**src/rtl/parser_arbiter.sv**
```systemverilog
// parser_arbiter: packet-granular round-robin arbiter sharing one parser between two AXI-Stream sources
module parser_arbiter #(
    parameter int DATA_WIDTH = 64,
    localparam int KEEP_W = DATA_WIDTH / 8,
    localparam int IDX_W = $clog2(DATA_WIDTH / 8 + 1)
) (
    input  logic                  clk,
    input  logic                  rst_n,
    input  logic [DATA_WIDTH-1:0] s0_tdata,
    input  logic [KEEP_W-1:0]     s0_tkeep,
    input  logic                  s0_tlast,
    input  logic                  s0_tvalid,
    output logic                  s0_tready,
    input  logic [DATA_WIDTH-1:0] s1_tdata,
    input  logic [KEEP_W-1:0]     s1_tkeep,
    input  logic                  s1_tlast,
    input  logic                  s1_tvalid,
    output logic                  s1_tready,
    output logic [DATA_WIDTH-1:0] data_buffer,
    output logic [IDX_W-1:0]      idx,
    output logic                  last_flag,
    input  logic                  parser_ready,
    output logic                  grant_id,
    output logic                  busy,
    output logic                  drop_last,
    output logic [15:0]           pkt_cnt0,
    output logic [15:0]           pkt_cnt1
);
    typedef enum logic {IDLE, BUSY} state_t;

    state_t state, state_nx;
    logic last_served;
    logic [DATA_WIDTH-1:0] g_data;
    logic [KEEP_W-1:0] g_keep;
    logic [IDX_W-1:0] g_cnt;
    logic g_last, g_valid, g_ready, acc, load, consume, any_valid, pick;

    always_comb begin
        g_data = grant_id ? s1_tdata : s0_tdata;
        g_keep = grant_id ? s1_tkeep : s0_tkeep;
        g_last = grant_id ? s1_tlast : s0_tlast;
        g_valid = grant_id ? s1_tvalid : s0_tvalid;
        // the output register can take a new beat when empty or being drained this cycle
        g_ready = state == BUSY && (idx == '0 || parser_ready);
        acc = g_ready && g_valid;
        load = acc && |g_keep;
        consume = idx != '0 && parser_ready;
        any_valid = s0_tvalid || s1_tvalid;
        pick = (s0_tvalid && s1_tvalid) ? !last_served : s1_tvalid;
        g_cnt = '0;
        for (int i = 0; i < KEEP_W; i++) g_cnt = g_cnt + IDX_W'(g_keep[i]);
        state_nx = state == IDLE ? (any_valid ? BUSY : IDLE) : ((acc && g_last) ? IDLE : BUSY);
    end

    assign s0_tready = g_ready && !grant_id;
    assign s1_tready = g_ready && grant_id;

    always_ff @(posedge clk or negedge rst_n) begin
        if (!rst_n) state <= IDLE;
        else state <= state_nx;
    end

    always_ff @(posedge clk or negedge rst_n) begin
        if (!rst_n) begin
            data_buffer <= '0;
            idx <= '0;
            last_flag <= 1'b0;
            grant_id <= 1'b0;
            busy <= 1'b0;
            drop_last <= 1'b0;
            pkt_cnt0 <= '0;
            pkt_cnt1 <= '0;
            last_served <= 1'b1;
        end else begin
            drop_last <= acc && !(|g_keep) && g_last;
            if (load) begin
                data_buffer <= g_data;
                idx <= g_cnt;
                last_flag <= g_last;
            end else if (consume) begin
                data_buffer <= '0;
                idx <= '0;
                last_flag <= 1'b0;
            end
            if (state == IDLE && any_valid) begin
                grant_id <= pick;
                busy <= 1'b1;
            end
            if (acc && g_last) begin
                busy <= 1'b0;
                last_served <= grant_id;
                if (grant_id) pkt_cnt1 <= pkt_cnt1 + 16'd1;
                else pkt_cnt0 <= pkt_cnt0 + 16'd1;
            end
        end
    end
endmodule

```
**config.mk**
```make
export PLATFORM = asap7
export DESIGN_NAME = parser_arbiter
export DESIGN_NICKNAME = d
export VERILOG_FILES = /design/src/rtl/parser_arbiter.sv
export SDC_FILE = /design/constraint.sdc
export NUM_CORES = 1
export LEC_CHECK = 0
export ABC_AREA = 1
export BUFFER_PORTS_ARGS = -buffer_cell BUFx2_ASAP7_75t_R
export CAP_MARGIN = 25
export CORE_MARGIN = 2
export CORE_UTILIZATION = 40
export CORNER = BC
export CTS_CLUSTER_SIZE = 30
export DETAILED_ROUTE_END_ITERATION = 8
export HOLD_SLACK_MARGIN = 10.0
export PLACE_DENSITY = 0.67
export SYNTH_ARGS = -nofsm -noshare
export SYNTH_HDL_FRONTEND = slang
export SYNTH_SLANG_ARGS = --single-unit
```
**constraint.sdc**
```tcl
# times in ps, capacitances in fF
create_clock -name clk -period 430 [get_ports clk]
set_input_delay 64.5 -clock clk [delete_from_list [all_inputs] [get_ports clk]]
set_output_delay 64.5 -clock clk [all_outputs]
set_load 0.5 [all_outputs]
```
==> results.yml, run 1 <==
critical_path:
  critical_path.startpoint_type: "register"
  worstPathArrival_ps: 408
  crit_path_max_fanout: 11
  worst_ep_required_time_ps: 466
  setup.worst_path.start: "grant_id$_DFFE_PN0P_"
  critical_path.endpoint_type: "register"
  r2r_start: "grant_id$_DFFE_PN0P_"
  setup.worst_path.class: "reg -> reg"
run_status:
  outcome: "finished clean"
routing:
  wl_on_m2_um: 832
  drt_pass1_iterations: 2
  wl_m4_um: 330
  detail_route.vias_per_cell: 6.08
  m3_length_um: 1040
  totalWireLength_um: 2380
  drcViolationCount: 0
  detail-route-antenna-nets: 0
  drt_iter0_drc: 176
  detailroute.via_count: 7021
  wire_per_inst_um: 2.06
grt:
  grt_pass1_vias: 6683
  grt_pass1_wl_um: 3660
  grt_max_degree: 63
  gr-usage-all-layers_pct: 7.73
  grt_overflow: 0
die:
  dieWidth_um: 19.3
  coreArea_um2: 225
  fp-row-count: 55
  boundaryPins: 257
  die_y_um: 19.3
  die_area_um2: 372
  initial_core_util_pct: 41.4
timing:
  min_period_over_period_pct: 86.6
  final_period_minus_worst_setup_slack_ps: 372
  final-setup-viol-count: 0
  maxSlewHeadroom_pct: 38.2
  max_clock_freq_ghz: 2.69
  worst_pin_slew_ps: 198
  setup-tns-final_ps: 0
  final.setup_skew_ps: 3.69
  grt_setup_unrepaired: "false"
  timing.final.ws_setup_ps: 57.8
  finalHoldViolations: 0
  timing_max_transition_violations_final: 0
synth:
  synth.cell_area_um2: 93.4
  postSynthCellCount: 688
  cell_type_contributing_the_most_total_cell_area_after_synthesis: "DFFASRHQNx1"
  synth_most_common_cell: "INVx1"
  synthesis.area_per_instance_um2: 0.136
  ys_ff_latch: 106
  proportion_of_netlist_area_held_by_the_largest_area_contributor_pct: 43.0
  yosysWarningCount: 1
  asyncSetResetFlopFracSynth_pct: 100
  ys_dominant_reg_cell: "DFFASRHQNx1"
  synth_common_cells: "INVx1 (125), DFFASRHQNx1 (106), OAI21x1 (81), AND2x2 (78), AO21x1 (73)"
  synth.area.top_cells: "DFFASRHQNx1 (43%), OAI21x1 (10%), AND2x2 (7.3%)"
  ys_seq_area_share_pct: 43.0
  synthDistinctLibCells: 26
cells_and_area:
  final_util_pct: 52.9
  syn_to_final_growth_pct: 27.8
  antenna_cells_inserted: 0
  final_cell_area_um2: 119
  layout.nets: 1195
  layout_cell_share_with_drive_strength_beyond_1_pct: 40.2
cts:
  clock_tree.buffer_depth: 2
  worstSkewPairLatency_ps: 50
  cts_root_buffer_type: "BUFx4"
  cts.sink_count: 106
  cts_tree: "done"
  clk_transition_reported_paths_ps: 23
  post-cts-setup-buffers: 0
  postCtsHoldBufs: 0
  cts_inserted_buffers: 9
  postCtsResizedCells: 0
  cts_htree_levels: 3
worst_hold_path:
  hold_class: "in -> async"
power:
  total_leakage_power_nw: 61.5
  vdd_ir_drop_max_mv: 5.25
  power.density_mw_per_mm2: 16000
place:
  dpl_worst_slack_ps: 60.3
  globalplace.congestion: 0.560
  dp_hpwl_um: 1970
  io_buffers: 256
  placement.cell_area_um2: 118
flow_run:
  timing.max_cap.violations: 0
stage by stage:
step	cells	total power, W	hold slack, ps
after detailed placement	1139	0.00174	38.0
after global placement	1139	0.00173	37.6
after floorplan	793	0.00152	36.1
after global routing	1155	0.00200	25.1
final	1155	0.00191	22.9
after CTS	1155	0.00193	29.8
critical path, cell delays in order, from the launching register on:
cell,delay [ps]
DFFASRHQNx1,66
INVx2,32
AOI21x1,22
FAx1,50
FAx1,50
INVx1,14
FAx1,46
INVx1,14
NAND2x1,11
OR4x1,30
NOR2x1,10
AO21x1,13
sequential cells by signal (all words and copies together) (netlist names), 4 cells and up:
| name | cells |
|---|---|
| pkt_cnt0 | 16 |
| idx | 4 |
| pkt_cnt1 | 16 |
| data_buffer | 64 |
area by class of cell:
| cell class | count | area (µm²) |
|---|---|---|
| Clock buffer | 12 | 1.14 |
| Clock inverter | 4 | 0.335 |
| Fill cell | 1274 | 106 |
| Inverter | 127 | 5.61 |
| Multi-Input combinational cell | 422 | 44.3 |
| Sequential cell | 106 | 40.2 |
| Tap cell | 110 | 3.21 |
| Tie cell | 106 | 4.64 |
| Timing Repair Buffer | 268 | 19.9 |
report_power, final:
| group | total, W | switching (W) | internal, W |
|---|---|---|---|
| clock | 0.000190 | 0.000125 | 0.0000652 |
| sequential | 0.000561 | 0.0000903 | 0.000470 |
| combinational | 0.00115 | 0.000649 | 0.000505 |
worst paths after layout:
path                                                to  slack (ps)  cells past startpoint
max                                 idx[3]$_DFFE_PN0P_          58                     11
min in group clk                    idx[3]$_DFFE_PN0P_          35                      3
max in group asynchronous  data_buffer[18]$_DFFE_PN0P_         282                      2
min reg2reg                data_buffer[51]$_DFFE_PN0P_          38                      1
min                        data_buffer[50]$_DFFE_PN0P_          23                      1
max reg2reg                         idx[3]$_DFFE_PN0P_          58                     11
routing by layer:
metal	vias up	global-route usage [%]
M1	2704	-
M2	3707	16.6
M3	452	14.2
M4	156	4.09
M5	2	3.39
M6	0	0
M7	-	0
cells by family after synthesis:
kind of cell / Yosys count / synth area share (%)
AOI/OAI and AO/OA: 176 / 19.6
xor gates and xnor gates: 19 / 3.26
adders and majority gates: 4 / 0.875
buffers and inverters: 159 / 9.53
DFF: 106 / 43.0
other: 1 / 0.0469
and+or+nand+nor: 223 / 23.6
cell usage in the layout, fill, tap and decap left out:
master       Yosys  final
INVx5            0      1
TIEHIx1          1    106
NAND2x1         71     70
BUFx6f           5      3
XNOR2x2          1      1
INVx3            0      3
BUFx2           23    259
NOR3x1           6      6
OAI21x1         81     81
AND3x1          11     11
NOR2x1          20     20
NAND2x2         27     28
AO21x1          73     73
OA211x2          1      1
INVx4            0      1
XOR2x2          18     18
AND2x2          78     78
AOI21x1         15     15
OR2x2            1      1
OR4x1            1      1
NAND3x1          7      7
BUFx3            0      9
AND4x1           1      1
BUFx4            0      9
FAx1             4      4
INVx1          125    124
DFFASRHQNx1    106    106
OA21x2           6      6
INVx2            2      2
(Power assumes the default switching activity.)
==> run 2, diff against run 1 <==
- PLACE_DENSITY: 0.67 -> 0.71
==> results.yml, run 2 (same netlist as run 1, synthesis figures left out) <==
run_status:
  outcome: "finished clean"
critical_path:
  setup.reg_to_reg.worst_slack_ps: 76
  setup.worst_path.start: "grant_id$_DFFE_PN0P_"
  worst_ep_required_time_ps: 466
  setup.worst_path.class: "reg -> reg"
  timing.rr.end: "idx[3]$_DFFE_PN0P_"
  r2r_start: "grant_id$_DFFE_PN0P_"
  critPathTopFamily: "adder cells"
  cp_slowest_cell: "DFFASRHQNx1"
  critical_path.cell_chain: "INVx2, AOI21x1, FAx1, FAx1, INVx1, FAx1, INVx1, NAND2x1, OR4x1, NOR2x1, AO21x1"
  crit_path_max_fanout: 8
  critical_path.endpoint_type: "register"
  cpMostUsedCell: "FAx1"
  crit_path_end: "idx[3]$_DFFE_PN0P_"
  max_stage_delay_ps: 58
  crit_cells: 11
  worstPathArrival_ps: 391
  timing.reg2reg.worst_path_depth: 11
  timing.critical_path.buf_inv: 3
  critical_path.startpoint_type: "register"
cells_and_area:
  syn_to_final_growth_pct: 28.1
  layout.nets: 1196
  antenna_cells_inserted: 0
  layout_cell_share_with_drive_strength_beyond_1_pct: 40.2
  final_cell_mix: "BUFx2 (256), INVx1 (124), DFFASRHQNx1 (106), TIEHIx1 (106), OAI21x1 (81)"
  reg_top3: "data_buffer: 64 flops, pkt_cnt0: 16 flops, pkt_cnt1: 16 flops"
  layout.cells.most_common: "BUFx2"
  number_of_flip_flops_in_the_largest_register: 64
  final_util_pct: 53.1
  registers.top_by_ff_count: "data_buffer"
  final_cell_area_um2: 120
timing:
  final-setup-viol-count: 0
  grt_setup_unrepaired: "false"
  maxSlewHeadroom_pct: 30.8
  hold-worst-slack_ps: 25.2
  final_period_minus_worst_setup_slack_ps: 354
  max_clock_freq_ghz: 2.82
  final.setup_skew_ps: 3.71
  setup-tns-final_ps: 0
  finalHoldViolations: 0
  worst_pin_slew_ps: 221
  timing_max_transition_violations_final: 0
  min_period_over_period_pct: 82.4
  timing.final.ws_setup_ps: 75.9
routing:
  drt_iter0_drc: 134
  totalWireLength_um: 2350
  wire_per_inst_um: 2.03
  drcViolationCount: 0
  detailroute.via_count: 6920
  detail_route.vias_per_cell: 5.99
  drt_pass1_iterations: 3
  detail-route-antenna-nets: 0
power:
  vdd_ir_drop_max_mv: 4.61
  power.density_mw_per_mm2: 16100
  total_leakage_power_nw: 61.9
cts:
  postCtsHoldBufs: 0
  clk_transition_reported_paths_ps: 23
  cts_root_buffer_type: "BUFx4"
  worstSkewPairLatency_ps: 49
  cts_inserted_buffers: 9
  clock_tree.buffer_depth: 2
  cts.sink_count: 106
  post-cts-setup-buffers: 0
  cts_htree_levels: 3
  postCtsResizedCells: 0
  cts_tree: "done"
grt:
  grt_overflow: 0
  grtUsagem4_pct: 4.25
  gr-usage-all-layers_pct: 7.57
  grt_max_degree: 69
  grt_pass1_wl_um: 3600
  groute.layer.m2.usage_pct: 15.4
  grt_pass1_vias: 6739
  gr-max-usage-layer: "M2"
  grtUsagem3_pct: 14.0
die:
  initial_core_util_pct: 41.4
  boundaryPins: 257
  fp-row-count: 55
  die_y_um: 19.3
  die_area_um2: 372
  dieWidth_um: 19.3
  coreArea_um2: 225
flow_run:
  timing.max_cap.violations: 0
place:
  dp_hpwl_um: 1940
  globalplace.congestion: 0.547
  placement.cell_area_um2: 118
  dpl_worst_slack_ps: 68.8
  io_buffers: 256
worst_hold_path:
  hold_class: "in -> async"
==> run 2: layout make-up <==
cell class                      instances  area, µm²
Fill cell                            1270        106
Multi-Input combinational cell        422       44.3
Sequential cell                       106       40.2
Timing Repair Buffer                  269       20.1
Inverter                              127       5.61
Tie cell                              106       4.64
Tap cell                              110       3.21
Clock buffer                           11       1.27
Clock inverter                          4      0.321
==> run 2: worst min-delay path by stage <==
stage | depth (start not counted) | to | startpoint
6_report | 1 | pkt_cnt1[0]$_DFFE_PN0P_ | rst_n
5_1_grt | 1 | pkt_cnt1[13]$_DFFE_PN0P_ | rst_n
3_3_place_gp | 1 | last_served$_DFFE_PN1P_ | last_served$_DFFE_PN1P_
3_5_place_dp | 1 | last_served$_DFFE_PN1P_ | last_served$_DFFE_PN1P_
4_1_cts | 1 | pkt_cnt1[0]$_DFFE_PN0P_ | rst_n
2_1_floorplan | 1 | last_served$_DFFE_PN1P_ | last_served$_DFFE_PN1P_
==> run 2: stage by stage <==
step / total power [W] / std cells
2_1_floorplan: 0.00152 / 793
3_3_place_gp: 0.00174 / 1140
3_5_place_dp: 0.00175 / 1140
4_1_cts: 0.00194 / 1155
5_1_grt: 0.00201 / 1155
6_report: 0.00192 / 1155
==> run 2: metal layers <==
layer / part of all wire, % / wire length, µm
M6: 0 / 0
M4: 13 / 313
M7: 0 / 0
M2: 34 / 802
M3: 43 / 1020
M5: 9.1 / 213
==> run 2: worst reg2reg max path, delay by kind of cell, from the launching register on <==
family | cells | stage delay, ps
flops | 1 | 58
buf+inv | 3 | 56
simple gates | 3 | 51
compound gates | 2 | 33
fa+ha+maj | 3 | 144
==> run 2: report_power, final <==
part / leakage [nW] / total (W) / internal [W] / switching (W)
Sequential: 11.7 / 0.000558 / 0.000470 / 0.0000884
Clock: 1.22 / 0.000200 / 0.0000768 / 0.000123
Combinational: 48.9 / 0.00117 / 0.000516 / 0.000650
Total: 61.9 / 0.00192 / 0.00106 / 0.000862
==> run 3, diff against run 2 <==
- ABC_AREA: 1 -> 0
- PLACE_DENSITY: 0.71 -> 0.72
- clock period: 430 -> 350 ps (I/O delays scaled with it)
==> results.yml, run 3 <==
run_status:
  outcome: "finished clean"
synth:
  asyncSetResetFlopFracSynth_pct: 100
  synthesis.area_per_instance_um2: 0.134
  ys_dominant_reg_cell: "DFFASRHQNx1"
  cell_type_contributing_the_most_total_cell_area_after_synthesis: "DFFASRHQNx1"
  yosysWarningCount: 1
  ys_seq_area_share_pct: 46.1
  synth_most_common_cell: "AO21x1"
  ys_ff_latch: 106
  synthDistinctLibCells: 30
  postSynthCellCount: 651
  synth_common_cells: "AO21x1 (135), INVx1 (113), DFFASRHQNx1 (106), AND2x2 (81), AND3x1 (56)"
  synth.cell_area_um2: 87.1
  proportion_of_netlist_area_held_by_the_largest_area_contributor_pct: 46.1
  synth.area.top_cells: "DFFASRHQNx1 (46%), AO21x1 (14%), AND2x2 (8.1%)"
critical_path:
  crit_path_max_fanout: 8
  setup.worst_path.class: "reg -> reg"
  critPathTopFamily: "adder cells"
  timing.critical_path.buf_inv: 3
  cp_slowest_cell: "DFFASRHQNx1"
  cpMostUsedCell: "FAx1"
  r2r_start: "grant_id$_DFFE_PN0P_"
  critical_path.endpoint_type: "register"
  setup.worst_path.start: "grant_id$_DFFE_PN0P_"
  critical_path.startpoint_type: "register"
  max_stage_delay_ps: 46
  worstPathArrival_ps: 371
  worst_ep_required_time_ps: 387
  critical_path.cell_chain: "BUFx6f, AND2x2, AOI21x1, FAx1, FAx1, INVx1, FAx1, FAx1, BUFx3, XOR2x2, AO22x1"
routing:
  detail-route-antenna-nets: 0
  detailroute.via_count: 6949
  wire_per_inst_um: 2.12
  wl_on_m2_um: 830
  drt_iter0_drc: 185
  drcViolationCount: 0
  drt_pass1_iterations: 3
  totalWireLength_um: 2360
  top_layer: "M5"
  m3_length_um: 1080
  wl_m4_um: 250
  detail_route.vias_per_cell: 6.26
die:
  dieWidth_um: 18.8
  die_area_um2: 352
  fp-row-count: 54
  die_y_um: 18.8
  boundaryPins: 257
  coreArea_um2: 214
  initial_core_util_pct: 40.7
cells_and_area:
  layout.nets: 1152
  registers.top_by_ff_count: "data_buffer"
  reg_top3: "data_buffer: 64 flops, pkt_cnt0: 16 flops, pkt_cnt1: 16 flops"
  antenna_cells_inserted: 0
  syn_to_final_growth_pct: 30.5
  final_cell_mix: "BUFx2 (258), AO21x1 (135), INVx1 (112), DFFASRHQNx1 (106), TIEHIx1 (106)"
  layout.cells.most_common: "BUFx2"
  layout_cell_share_with_drive_strength_beyond_1_pct: 41.1
  n_fill_cell: 1189
  number_of_flip_flops_in_the_largest_register: 64
grt:
  grt_max_degree: 76
  grt_pass1_vias: 6426
  gr-usage-all-layers_pct: 7.73
  grt_pass1_wl_um: 3470
  grt_overflow: 0
cts:
  worstSkewPairLatency_ps: 51
  clock_tree.buffer_depth: 2
  clk_transition_reported_paths_ps: 24
  cts_tree: "done"
  cts_inserted_buffers: 9
  cts.sink_count: 106
  cts_root_buffer_type: "BUFx4"
  cts_htree_levels: 3
  postCtsResizedCells: 0
place:
  globalplace.congestion: 0.548
  dpl_worst_slack_ps: 2.25
  dp_hpwl_um: 1860
  io_buffers: 256
power:
  power.density_mw_per_mm2: 20600
  vdd_ir_drop_max_mv: 6.96
  total_leakage_power_nw: 57.9
timing:
  timing.final.ws_setup_ps: 16.0
  maxSlewHeadroom_pct: 53.7
  finalHoldViolations: 0
  timing_max_transition_violations_final: 0
  final_period_minus_worst_setup_slack_ps: 334
  max_clock_freq_ghz: 2.99
  grt_setup_unrepaired: "false"
  final-setup-viol-count: 0
  min_period_over_period_pct: 95.4
  worst_pin_slew_ps: 148
  final.setup_skew_ps: 4.36
  setup-tns-final_ps: 0
worst_hold_path:
  hold_class: "in -> async"
flow_run:
  timing.max_cap.violations: 0
==> run 3: cell count changes in the layout (fill, tap and decap cells not counted), sizes merged, moves of 11 or more <==
cell   change
OAI21     -72
XOR2      -16
AND3      +45
OR3       +11
INV       -14
OA211     +13
OR4       +13
AO21      +62
NOR2      -14
XNOR2     +24
NAND2     -92
==> run 3: path summary, 6_finish.rpt <==
path	end	slack (ps)	cells after the start
max reg2reg	idx[1]$_DFFE_PN0P_	16	11
min in group clk	state$_DFF_PN0_	20	3
max	idx[1]$_DFFE_PN0P_	16	11
min	data_buffer[35]$_DFFE_PN0P_	17	2
max in group asynchronous	pkt_cnt0[10]$_DFFE_PN0P_	240	3
min reg2reg	pkt_cnt1[15]$_DFFE_PN0P_	42	2
==> run 3: cell families after synthesis <==
kind of cell / Yosys count / synth area share [%]
xor gates and xnor gates: 27 / 5.05
AOI/OAI and AO/OA: 176 / 19.2
buffers and inverters: 154 / 9.74
adders and majority gates: 4 / 0.937
other: 1 / 0.0502
DFF: 106 / 46.1
and+or+nand+nor: 183 / 18.9
==> run 3: worst reg2reg max path, stage delays in order, from the launching register on <==
cell         delay [ps]
DFFASRHQNx1          46
BUFx6f               18
AND2x2               19
AOI21x1              13
FAx1                 42
FAx1                 45
INVx1                14
FAx1                 29
FAx1                 38
BUFx3                19
XOR2x2               23
AO22x1               16
==> run 3: routing by layer <==
| metal | global-route usage, % | vias up |
|---|---|---|
| M6 | 0 | 0 |
| M4 | 3.60 | 175 |
| M2 | 16.0 | 3643 |
| M5 | 3.50 | 0 |
| M1 | - | 2688 |
| M7 | 0 | - |
| M3 | 15.0 | 443 |
==> run 3: area by class of cell <==
class	count	area, µm²	share of cell area (%)
Timing Repair Buffer	271	20.1	17.7
Inverter	113	4.97	4.37
Multi-Input combinational cell	390	38.4	33.8
Tie cell	106	4.64	4.08
Clock buffer	10	1.15	1.01
Clock inverter	6	1.09	0.962
Tap cell	108	3.15	2.77
Sequential cell	106	40.2	35.3
==> run 3: per-stage QoR <==
| stage | util, % | hold WS (ps) | total power [W] | instances | area (µm²) |
|---|---|---|---|---|---|
| 2_1_floorplan | - | 26.7 | 0.00182 | 756 | 92.3 |
| 3_3_place_gp | 51.9 | 41.6 | 0.00206 | 1090 | 111 |
| 3_5_place_dp | 51.9 | 42.0 | 0.00207 | 1090 | 111 |
| 4_1_cts | 53.0 | 17.3 | 0.00234 | 1108 | 113 |
| 5_1_grt | 53.1 | 17.5 | 0.00244 | 1110 | 114 |
| 6_report | 53.1 | 16.9 | 0.00234 | 1110 | 114 |
==> run 3: power breakdown <==
group	total (W)	switching, W	internal, W
registers	0.000656	0.0000615	0.000595
clock network	0.000271	0.000173	0.0000979
logic	0.00142	0.000682	0.000733
==> run 3: repair_timing <==
| action | in CTS | in global routing |
|---|---|---|
| pin swaps | 1 | 3 |
| endpoints found under the setup margin | 1 | 3 |
| hold endpoints to repair | 5 | 0 |
| setup buffers | 0 | 2 |
| hold buffers | 2 | 0 |
